**src/rtl/program_loader_pkg.sv**
```systemverilog
// Shared processor definitions: instruction width, store geometry, NOP encoding,
// 4-bit opcodes, and the loader state type.
package processor_defs;

  localparam int DATA_W = 8;
  localparam int ADDR_W = 4;
  localparam logic [DATA_W-1:0] NOP_OP = 8'hF0;

  localparam logic [3:0] OP_ADD    = 4'h0;
  localparam logic [3:0] OP_SUB    = 4'h1;
  localparam logic [3:0] OP_AND    = 4'h2;
  localparam logic [3:0] OP_OR     = 4'h3;
  localparam logic [3:0] OP_XOR    = 4'h4;
  localparam logic [3:0] OP_NOT    = 4'h5;
  localparam logic [3:0] OP_LDI    = 4'h6;
  localparam logic [3:0] OP_LD     = 4'h7;
  localparam logic [3:0] OP_ST     = 4'h8;
  localparam logic [3:0] OP_JMP    = 4'h9;
  localparam logic [3:0] OP_JZ     = 4'hA;
  localparam logic [3:0] OP_OUTPUT = 4'hB;

  typedef enum logic [1:0] {
    ST_CLEAR = 2'd0,
    ST_RUN   = 2'd1,
    ST_LOAD  = 2'd2
  } loader_state_e;

endpackage

```
**src/rtl/program_loader_instr_ram.sv**
```systemverilog
// Instruction store: one synchronous write port, one combinational read port
// so the fetch path sees the same zero-latency timing as the old ROM.
module instr_ram #(
  parameter int DATA_W = 8,
  parameter int ADDR_W = 4
) (
  input  logic              clk,
  input  logic              i_we,
  input  logic [ADDR_W-1:0] i_wr_addr,
  input  logic [DATA_W-1:0] i_wr_data,
  input  logic [ADDR_W-1:0] i_rd_addr,
  output logic [DATA_W-1:0] o_rd_data
);

  logic [DATA_W-1:0] r_mem [2**ADDR_W];

  // NOTE: the array has no reset; contents are defined by the loader's clear sweep,
  // which keeps it mappable onto plain RAM.
  always_ff @(posedge clk) begin
    if (i_we) begin
      r_mem[i_wr_addr] <= i_wr_data;
    end
  end

  assign o_rd_data = r_mem[i_rd_addr];

endmodule

```
**src/rtl/program_loader.sv**
```systemverilog
// Operator-facing writer for the instruction store: sweeps it to NOP, accepts keyed
// bytes in LOAD, and hands the combinational fetch port to the processor in RUN.
module program_loader
  import processor_defs::loader_state_e;
  import processor_defs::ST_CLEAR;
  import processor_defs::ST_RUN;
  import processor_defs::ST_LOAD;
#(
  parameter int                DATA_W = 8,
  parameter int                ADDR_W = 4,
  parameter logic [DATA_W-1:0] NOP_OP = 8'hF0
) (
  input  logic              clk,
  input  logic              reset_n,
  input  logic              load_en,
  input  logic              wr_pulse,
  input  logic [DATA_W-1:0] wr_data,
  input  logic              clear_req,
  input  logic [ADDR_W-1:0] rd_addr,
  output logic [DATA_W-1:0] rd_data,
  output logic [ADDR_W-1:0] wr_ptr,
  output logic [ADDR_W:0]   count,
  output logic              full,
  output logic              overflow,
  output logic              busy,
  output logic              loading
);

  localparam int DEPTH = 2**ADDR_W;

  loader_state_e     r_state, w_state_nxt;
  logic [ADDR_W-1:0] r_wr_ptr, w_wr_ptr_nxt;
  logic [ADDR_W:0]   r_count, w_count_nxt;
  logic              r_overflow, w_overflow_nxt;
  logic              w_full;
  logic              w_we;
  logic [DATA_W-1:0] w_we_data;
  logic [DATA_W-1:0] w_ram_rd;

  assign w_full = (r_count == (ADDR_W+1)'(DEPTH));

  // NOTE: every next-state signal gets its hold value first, so no path leaves one
  // unassigned and no latch is inferred.
  always_comb begin
    w_state_nxt    = r_state;
    w_wr_ptr_nxt   = r_wr_ptr;
    w_count_nxt    = r_count;
    w_overflow_nxt = r_overflow;
    w_we           = 1'b0;
    w_we_data      = NOP_OP;

    case (r_state)
      ST_CLEAR: begin
        w_we = 1'b1;
        if (r_wr_ptr == '1) begin
          w_state_nxt  = load_en ? ST_LOAD : ST_RUN;
          w_wr_ptr_nxt = '0;
          w_count_nxt  = '0;
        end else begin
          w_wr_ptr_nxt = r_wr_ptr + 1'b1;
        end
      end

      ST_RUN: begin
        if (clear_req) begin
          w_state_nxt    = ST_CLEAR;
          w_wr_ptr_nxt   = '0;
          w_count_nxt    = '0;
          w_overflow_nxt = 1'b0;
        end else if (load_en) begin
          w_state_nxt    = ST_LOAD;
          w_wr_ptr_nxt   = '0;
          w_count_nxt    = '0;
          w_overflow_nxt = 1'b0;
        end
      end

      ST_LOAD: begin
        // A clear request outranks a same-cycle commit.
        if (clear_req) begin
          w_state_nxt    = ST_CLEAR;
          w_wr_ptr_nxt   = '0;
          w_count_nxt    = '0;
          w_overflow_nxt = 1'b0;
        end else begin
          if (wr_pulse) begin
            if (w_full) begin
              w_overflow_nxt = 1'b1;
            end else begin
              w_we         = 1'b1;
              w_we_data    = wr_data;
              w_wr_ptr_nxt = r_wr_ptr + 1'b1;
              w_count_nxt  = r_count + 1'b1;
            end
          end
          if (!load_en) begin
            w_state_nxt = ST_RUN;
          end
        end
      end

      default: begin
        w_state_nxt  = ST_CLEAR;
        w_wr_ptr_nxt = '0;
        w_count_nxt  = '0;
      end
    endcase
  end

  // NOTE: sequential state uses non-blocking assignments so every register samples
  // the pre-edge values computed above.
  always_ff @(posedge clk or negedge reset_n) begin
    if (!reset_n) begin
      r_state    <= ST_CLEAR;
      r_wr_ptr   <= '0;
      r_count    <= '0;
      r_overflow <= 1'b0;
    end else begin
      r_state    <= w_state_nxt;
      r_wr_ptr   <= w_wr_ptr_nxt;
      r_count    <= w_count_nxt;
      r_overflow <= w_overflow_nxt;
    end
  end

  instr_ram #(
    .DATA_W (DATA_W),
    .ADDR_W (ADDR_W)
  ) u_instr_ram (
    .clk       (clk),
    .i_we      (w_we),
    .i_wr_addr (r_wr_ptr),
    .i_wr_data (w_we_data),
    .i_rd_addr (rd_addr),
    .o_rd_data (w_ram_rd)
  );

  // Outside RUN the processor fetches NOPs, so a half-entered program never executes.
  assign rd_data  = (r_state == ST_RUN) ? w_ram_rd : NOP_OP;
  assign wr_ptr   = r_wr_ptr;
  assign count    = r_count;
  assign full     = w_full;
  assign overflow = r_overflow;
  assign busy     = (r_state == ST_CLEAR);
  assign loading  = (r_state == ST_LOAD);

endmodule

```
**config.mk**
```make
export PLATFORM = ihp-sg13g2
export DESIGN_NAME = program_loader
export DESIGN_NICKNAME = d
export VERILOG_FILES = /design/src/rtl/program_loader_pkg.sv /design/src/rtl/program_loader_instr_ram.sv /design/src/rtl/program_loader.sv
export SDC_FILE = /design/constraint.sdc
export NUM_CORES = 1
export LEC_CHECK = 0
export BUFFER_PORTS_ARGS = -buffer_cell sg13g2_buf_2
export CORE_ASPECT_RATIO = 0.6
export CORE_MARGIN = 24
export CORE_UTILIZATION = 52
export CTS_BUF_LIST = sg13g2_buf_4 sg13g2_buf_8
export CTS_CLUSTER_DIAMETER = 100
export DETAILED_ROUTE_END_ITERATION = 10
export MAX_ROUTING_LAYER = Metal4
export PLACE_DENSITY = 0.75
export SYNTH_ARGS = -nofsm -noshare
export SYNTH_HDL_FRONTEND = slang
export SYNTH_SLANG_ARGS = --single-unit
```
**constraint.sdc**
```tcl
create_clock -name clk -period 1.36 [get_ports clk]
set_input_delay 0.272 -clock clk [delete_from_list [all_inputs] [get_ports clk]]
set_output_delay 0.272 -clock clk [all_outputs]
set_load 0.01 [all_outputs]
```
==> results.cfg, run 1 <==
[placed_design]
dp_slack_ns = -0.1072
numPortBuffers = 37
place.gp.congestion = 0.5592
post-dp-hpwl_mm = 18.67

[sta]
setup_ws_ns = -0.08743
finalMaxSlewViolations = 0
fin_crit_ns = 1.447
relSlewSlack = 0.8774
hold_viol_final = 0
rsz0062_at_grt = yes
period_share = 1.064
drv_fanout = 1
fin_skew_ns = 0.009615
finalSetupViolations = 7
tightest_slew_ns = 0.3074
fmax_ghz = 0.6909
whs_ns = 0.09379

[final_layout]
utilization = 0.6679
nets = 816
diodes = 0
drive_above_1_share = 0.2237
synthToLayoutAreaGrowth_pct = 23.74

[cts]
cts_made_buffers = 49
cts_root_buf = buf_8
tritoncts = done
htree_levels = 5
clk_pin_slew_ns = 0.03
clock_sinks = 140
clock_latency_ns = 0.30
clockBufferDepth = 3

[run_status]
outcome = complete, but fails checks
violations = fanout limit, setup timing

[global_routing]
overflow = 0
gr-usage-all-layers = 0.1069
grt_antenna_before_repair = 0
grt_pass1_vias = 5251
grt_max_degree = 17
grt_pass1_wl_mm = 37.66

[yosys]
yosys.area.top_type = dfrbpq_1
ys.flop_type = dfrbpq_1
yosys_warnings = 1
netlist_area_um2 = 12810
ys_seq_elements = 140
synth_cells = 544
synth_most_common_cell = dfrbpq_1
synthTopCellsByArea = dfrbpq_1 54%, mux2_1 18%, mux4_1 8.3%
ys_seq_area_frac = 0.5354
synth_cell_types = 33
synth_top_area_frac = 0.5354
yosys-top-cells-count = 140 x dfrbpq_1, 129 x mux2_1, 28 x mux4_1, 25 x a22oi_1, 25 x buf_2
synth_area_per_cell_um2 = 23.55

[route]
first_iter_violations = 307
avgRoutedWirePerCell_um = 30.51
via_per_inst = 6.059
wl_mm = 24.68
first_pass_iters = 4
ant_nets = 0
routed-via-count = 4902
drcViolationCount = 0

[pwr]
p_per_area_nw_per_um2 = 872.8
p_leak_nw = 618.8
vdd_drop_max_mv = 12.46

[setup_path]
critical_path_required_ns = 1.09
start_kind = flip-flop
end_kind = primary output
crit_path_max_fanout = 2
cp.arrival_ns = 1.18
critPathKind = flip-flop to primary output

[floorplan]
die_area_um2 = 42500
taps = 0
rows = 31
ios = 38
die_w_um = 250.6
die_h_um = 169.6
core_area_um2 = 23740
initial_core_util = 0.5397

[run]
maxCapViolCount = 0

[hold_path]
hp-class = input port to flip-flop
## repair_timing
action,in CTS,in global routing
setup endpoints to repair,9,137
setup buffers,3,13
gates resized for setup,21,35
pin swaps,9,8
hold buffers,0,0
## layout make-up
cell class,count,area [um^2]
fillers,1054,7884
flip-flops and latches,140,6878
multi-input cells,315,5015
repair buffers,142,1680
clock buffers,49,1156
tie cells,128,929.0
inverters,23,128.8
clock inverters,12,65.32
## registers in the layout (all words and copies together) (netlist names)
name               count
count                  5
wr_ptr                 4
r_state                2
overflow               1
u_instr_ram.r_mem    128
## through the flow
stage / TNS [ns] / std cells / power (mW) / instance area, um^2
global placement: -0.4424 / 732 / 9.545 / 14250
detailed placement: -1.768 / 732 / 9.691 / 14250
floorplan: 0 / 671 / 9.006 / 13740
CTS: -0.2895 / 796 / 13.72 / 15570
global route: -1.173 / 809 / 14.35 / 15850
finish: -0.1889 / 809 / 13.84 / 15850
## critical path: stages (launching register included)
cell and delay [ns]:
dfrbpq_2 0.19, mux4_1 0.19, mux2_1 0.12, a22oi_1 0.09, nand3_1 0.16, buf_2 0.13
## kinds of logic after synthesis
family	Yosys count	synth area share
DFF	140	0.5354
buffers and inverters	88	0.07478
other	1	0.0005665
AOI/OAI and AO/OA	56	0.04440
muxes	157	0.2660
and+or+nand+nor	102	0.07889
## per-layer routing
metal	wire length [um]	vias up	GRT usage	share of wire
Metal5	0	-	-	0
Metal4	695	0	0.001439	0.028
Metal3	11160	122	0.1294	0.45
Metal2	12830	2278	0.1837	0.52
Metal1	-	2502	-	-
## path summary, 6_finish.rpt
path / slack [ns] / depth (start not counted) / from / to
max: -0.09 / 5 / u_instr_ram.r_mem[15][6] / rd_data[6]
min: 0.09 / 2 / load_en / r_state[0]
max reg2reg: 0.05 / 8 / r_state[0] / u_instr_ram.r_mem[4][7]
min reg2reg: 0.30 / 2 / u_instr_ram.r_mem[7][5] / u_instr_ram.r_mem[7][5]
max in group asynchronous: 0.87 / 2 / reset_n / r_state[1]
min in group asynchronous: 0.18 / 1 / reset_n / count[1]
## where the power goes
part	switching [mW]	total (mW)	internal, mW
Clock	1.35	4.01	2.66
Combinational	1.18	2.72	1.53
Sequential	0.403	7.11	6.71
Total	2.93	13.8	10.9
## cell usage in the layout (no fill, tap or decap), types with 8 or more instances in the layout
| cell | instances |
|---|---|
| buf_2 | 71 |
| dfrbpq_2 | 11 |
| buf_4 | 14 |
| mux4_1 | 28 |
| nor2_1 | 11 |
| nand4_1 | 22 |
| mux2_1 | 129 |
| buf_8 | 70 |
| nor2b_1 | 12 |
| tiehi | 128 |
| o21ai_1 | 16 |
| and2_1 | 8 |
| dfrbpq_1 | 129 |
| a21oi_1 | 10 |
| buf_1 | 34 |
| inv_1 | 33 |
| a22oi_1 | 25 |
| nand3_1 | 12 |
Power figures use the tool's default switching activity.
==> inputs of run 2 (changes only) <==
--- a/config.mk
+++ b/config.mk
@@ -14,6 +14,8 @@
 export DETAILED_ROUTE_END_ITERATION = 10
 export MAX_ROUTING_LAYER = Metal4
 export PLACE_DENSITY = 0.75
+export SETUP_SLACK_MARGIN = 0.3
 export SYNTH_ARGS = -nofsm -noshare
 export SYNTH_HDL_FRONTEND = slang
+export SYNTH_HIERARCHICAL = 1
 export SYNTH_SLANG_ARGS = --single-unit
==> results.cfg, run 2 <==
[final_layout]
seqCellArea_um2 = 6900
nFillCells = 921
synthToLayoutAreaGrowth_pct = 29.96
largest_register = u_instr_ram/r_mem
nets = 778
largest_reg_flops = 128
final_cell_mix = 128 x tiehi, 121 x mux2_1, 117 x dfrbpq_1
final_common_cell = tiehi
drive_above_1_share = 0.2827
diodes = 0
fin_cells = 771
multi_input_area_um2 = 4928
utilization = 0.7114

[cts]
clk_pin_slew_ns = 0.03
clock_latency_ns = 0.30
clock_sinks = 140
tritoncts = done
htree_levels = 5
cts_root_buf = buf_8
cts_made_buffers = 49
clockBufferDepth = 3

[sta]
drv_fanout = 1
relSlewSlack = 0.8942
finalSetupTns_ns = -1.308
hold_viol_final = 0
finalMaxSlewViolations = 0
fin_skew_ns = 0.005757
tightest_slew_ns = 0.2652
period_share = 1.036
fin_crit_ns = 1.409
rsz0062_at_grt = yes
fmax_ghz = 0.7097
setup_ws_ns = -0.04910
finalSetupViolations = 50

[yosys]
yosys_warnings = 4
synth_cells = 487
synth_cell_types = 30
synth_simple_gate_area_frac = 0.06605
yosys-top-cells-count = 140 x dfrbpq_1, 121 x mux2_1, 32 x mux4_1, 20 x a22oi_1, 19 x buf_1
synth_top_area_frac = 0.5561
ys_seq_elements = 140
yosys.area.top_type = dfrbpq_1
synth_most_common_cell = dfrbpq_1
ys.flop_type = dfrbpq_1
synthTopCellsByArea = dfrbpq_1 56%, mux2_1 18%, mux4_1 9.9%
synth_comb_area_leader = multiplexers
synthXorXnorAreaFrac = 0
ys_seq_area_frac = 0.5561
synth_area_per_cell_um2 = 25.33
synth_mux_area_frac = 0.2898
netlist_area_um2 = 12330
synth_compound_area_frac = 0.03510

[run]
maxCapViolCount = 0

[global_routing]
grt_antenna_before_repair = 0
grt_pass1_wl_mm = 36.58
overflow = 0
grt_pass1_vias = 5006
grt_max_degree = 17
gr-usage-all-layers = 0.1057

[route]
ant_nets = 0
first_iter_violations = 186
wl_metal2_mm = 12.31
drcViolationCount = 0
wl_mm = 23.40
first_pass_iters = 4
avgRoutedWirePerCell_um = 30.35
wl_metal4_um = 268
dr_wl_metal3_mm = 10.82
routed-via-count = 4429
via_per_inst = 5.744

[run_status]
violations = fanout limit, setup timing
outcome = complete, but fails checks

[floorplan]
die_w_um = 246.8
initial_core_util = 0.5473
die_area_um2 = 41290
die_h_um = 167.3
core_area_um2 = 22530
taps = 0
ios = 38
rows = 30

[pwr]
p_total_mw = 12.04
vdd_drop_max_mv = 17.96
p_per_area_nw_per_um2 = 751.3
p_leak_nw = 549.7

[setup_path]
start_kind = flip-flop
critPathKind = flip-flop to flip-flop
crit_start = r_state[1]
max_stage_delay_ns = 0.18
r2r_start = r_state[1]
regToRegSetupSlack_ns = -0.05
worst-path-buf-inv = 3
cp_top_family = simple AND/OR/NAND/NOR gates
worst-r2r-cell-count = 10
r2r-end = u_instr_ram/r_mem[8][2]
cp.arrival_ns = 1.58
critical_path_required_ns = 1.54
critPathSlowestCell = dfrbpq_2
end_kind = flip-flop
cp_cell_sequence = nor2b_2, and2_2, nand3b_1, nand2b_2, nand2b_1, buf_1, buf_2, nor3_2, buf_8, mux2_1
crit_path_max_fanout = 8

[placed_design]
post-dp-hpwl_mm = 17.41
numPortBuffers = 37
place.gp.congestion = 0.5936
dp_slack_ns = -0.1648
place_inst = 687

[hold_path]
min_path_cells = 2
hold_path_end = r_state[1]
hp-class = input port to flip-flop
min_from = load_en
[run 2: metrics by stage]
step | cell area [um^2] | hold slack, ns
6_report | 16030 | 0.1325
3_3_place_gp | 14130 | 0.2719
5_1_grt | 16030 | 0.1128
2_1_floorplan | 13440 | 0.2877
4_1_cts | 15910 | 0.1170
3_5_place_dp | 14130 | 0.2976
[run 2: how the worst max path moves through the flow]
stage / endpoint / slack [ns] / depth (start not counted)
floorplan: u_instr_ram/r_mem[14][0] / -0.03 / 8
global placement: u_instr_ram/r_mem[0][6] / -0.12 / 9
detailed placement: u_instr_ram/r_mem[0][6] / -0.16 / 9
CTS: u_instr_ram/r_mem[0][6] / -0.04 / 9
global route: u_instr_ram/r_mem[12][6] / -0.16 / 10
finish: u_instr_ram/r_mem[8][2] / -0.05 / 10
[run 2: area by class of cell]
class                      count  share of cell area
sequential                   140              0.4304
clock inverter                12            0.004075
inverter                       6            0.002151
tie                          128             0.05795
multi-input combinational    293              0.3074
clock buffer                  49             0.07210
timing repair buffer         143              0.1259
[run 2: metal layers]
| layer | share of wire | global-route usage | vias to the layer above |
|---|---|---|---|
| Metal1 | - | - | 2349 |
| Metal2 | 0.53 | 0.1807 | 2033 |
| Metal3 | 0.46 | 0.1297 | 47 |
| Metal4 | 0.011 | 0 | 0 |
| Metal5 | 0 | - | - |
[run 2: cells by family (layout without fill, tap and decap cells)]
group,Yosys count,in the layout
other,1,128
AND/OR/NAND/NOR,90,90
flip-flops,140,140
buffers and inverters,53,210
multiplexers,161,161
AO/OA/AOI/OAI,42,42
[run 2: report_power, final]
group	switching, mW	internal (mW)	total, mW
Clock	1.35	2.66	4.01
Combinational	0.927	1.27	2.20
Sequential	0.147	5.69	5.84
[run 2: what timing repair did]
action | 4_1_cts | 5_1_grt
gates resized for setup | 63 | 27
setup endpoints to repair | 151 | 156
setup buffers | 19 | 4
pin swaps | 24 | 22
hold buffers | 0 | 0
cloned | 0 | 0
[run 2: worst reg2reg max path: stages, from the launching register on]
cell	delay, ns
dfrbpq_2	0.18
nor2b_2	0.10
and2_2	0.11
nand3b_1	0.13
nand2b_2	0.11
nand2b_1	0.10
buf_1	0.09
buf_2	0.08
nor3_2	0.09
buf_8	0.12
mux2_1	0.17
==> inputs of run 3 (changes only) <==
==> constraint.sdc (replaced) <==
create_clock -name clk -period 1.36 [get_ports clk]
set_input_delay 0.204 -clock clk [delete_from_list [all_inputs] [get_ports clk]]
set_output_delay 0.204 -clock clk [all_outputs]
set_load 0.01 [all_outputs]
==> results.cfg, run 3 (synthesis results as in run 2) <==
[route]
wl_mm = 24.67
routed-via-count = 4660
drcViolationCount = 0
via_per_inst = 5.967
avgRoutedWirePerCell_um = 31.59
first_iter_violations = 245
first_pass_iters = 5
ant_nets = 0

[placed_design]
place_inst = 681
numPortBuffers = 37
dp_slack_ns = -0.07022
placed_cell_area_um2 = 13980
post-dp-hpwl_mm = 16.81
place.gp.congestion = 0.5598

[global_routing]
gr-usage-all-layers = 0.1041
grt_max_degree = 17
overflow = 0
grt_antenna_before_repair = 0
grt_pass1_wl_mm = 35.70
grt_pass1_vias = 4915

[setup_path]
regToRegSetupSlack_ns = -0.08
crit_path_max_fanout = 8
critical_path_required_ns = 1.54
max_stage_delay_ns = 0.18
cp_top_family = simple AND/OR/NAND/NOR gates
worst-path-buf-inv = 3
worst-r2r-cell-count = 10
critPathSlowestCell = dfrbpq_2
worstSetupPathDepth = 10
end_kind = flip-flop
critPathKind = flip-flop to flip-flop
cp_cell_sequence = nor2b_2, and2_2, nand3b_1, nand2b_2, buf_1, nand2b_2, buf_4, nor3_2, buf_8, mux2_1
cp_common_cell = nand2b_2
start_kind = flip-flop
cp.arrival_ns = 1.62

[cts]
cts-hold-fix-buffers = 0
clock_sinks = 140
clockBufferDepth = 3
clock_latency_ns = 0.30
htree_levels = 5
cts_made_buffers = 49
tritoncts = done
cts_root_buf = buf_8
clk_pin_slew_ns = 0.03

[hold_path]
hp-class = input port to flip-flop
min_path_cells = 2

[final_layout]
diodes = 0
drive_above_1_share = 0.2791
largest_reg_flops = 128
fin_cells = 781
synthToLayoutAreaGrowth_pct = 29.94
final_common_cell = tiehi
largest_register = u_instr_ram/r_mem
design_area_um2 = 16030
final_cell_mix = 128 x tiehi, 123 x dfrbpq_1, 121 x mux2_1
nets = 788

[sta]
rsz0062_at_grt = yes
fin_skew_ns = 0.006172
relSlewSlack = 0.8966
fin_crit_ns = 1.443
finalSetupViolations = 121
finalMaxSlewViolations = 0
setup_ws_ns = -0.08285
period_share = 1.061
tightest_slew_ns = 0.2593
drv_fanout = 1
fmax_ghz = 0.6931
whs_ns = 0.06998
hold_viol_final = 0

[floorplan]
core_area_um2 = 22530
taps = 0
die_h_um = 167.3
die_w_um = 246.8
rows = 30
ios = 38
initial_core_util = 0.5473
die_area_um2 = 41290

[run_status]
violations = fanout limit, setup timing
outcome = complete, but fails checks

[pwr]
p_leak_nw = 552.0
p_total_mw = 11.99
vdd_drop_max_mv = 14.43
p_per_area_nw_per_um2 = 748.2

[run]
maxCapViolCount = 0
[run 3: cell types whose count changed in the layout (fill, tap and decap cells not counted), moves of 2 or more]
cell | before | now
buf_2 | 53 | 55
buf_1 | 37 | 47
nand2b_1 | 11 | 9
nand2b_2 | 1 | 3
buf_16 | 5 | 3
buf_8 | 87 | 85
dfrbpq_2 | 23 | 17
dfrbpq_1 | 117 | 123
buf_4 | 10 | 12
[run 3: final timing paths]
kind	from	endpoint
setup reg to reg	r_state[1]	u_instr_ram/r_mem[8][5]
setup / recovery	r_state[1]	u_instr_ram/r_mem[8][5]
min in group asynchronous	reset_n	wr_ptr[2]
hold / removal	load_en	r_state[1]
max in group asynchronous	reset_n	count[0]
hold reg to reg	overflow	overflow
[run 3: cell type report]
cell class / count / area, um^2
flip-flops and latches: 140 / 6889
multi-input cells: 293 / 4953
clock inverters: 12 / 65.32
inverters: 6 / 34.47
tie cells: 128 / 929.0
repair buffers: 153 / 1999
clock buffers: 49 / 1156
fillers: 902 / 6508
[run 3: layer usage]
layer	track usage	vias to the layer above	wire (um)
Metal5	-	-	0
Metal4	0.001357	0	797
Metal3	0.1251	118	10700
Metal2	0.1801	2179	13170
Metal1	-	2363	-
[run 3: what timing repair did]
action	4_1_cts	5_1_grt
endpoints found under the setup margin	147	152
pin swaps	22	27
resized for setup	47	53
gates cloned	0	0
setup buffers	17	22
[run 3: stage by stage]
step / util / setup TNS [ns]
2_1_floorplan: - / -1.210
3_3_place_gp: 0.6202 / -0.07449
3_5_place_dp: 0.6202 / -2.444
4_1_cts: 0.6906 / -0.03230
5_1_grt: 0.7112 / -16.61
6_report: 0.7112 / -4.733
[run 3: where the power goes]
group          internal (mW)  switching [mW]  total, mW
Clock                   2.66            1.37       4.03
Sequential              5.68           0.152       5.83
Combinational           1.21           0.925       2.13
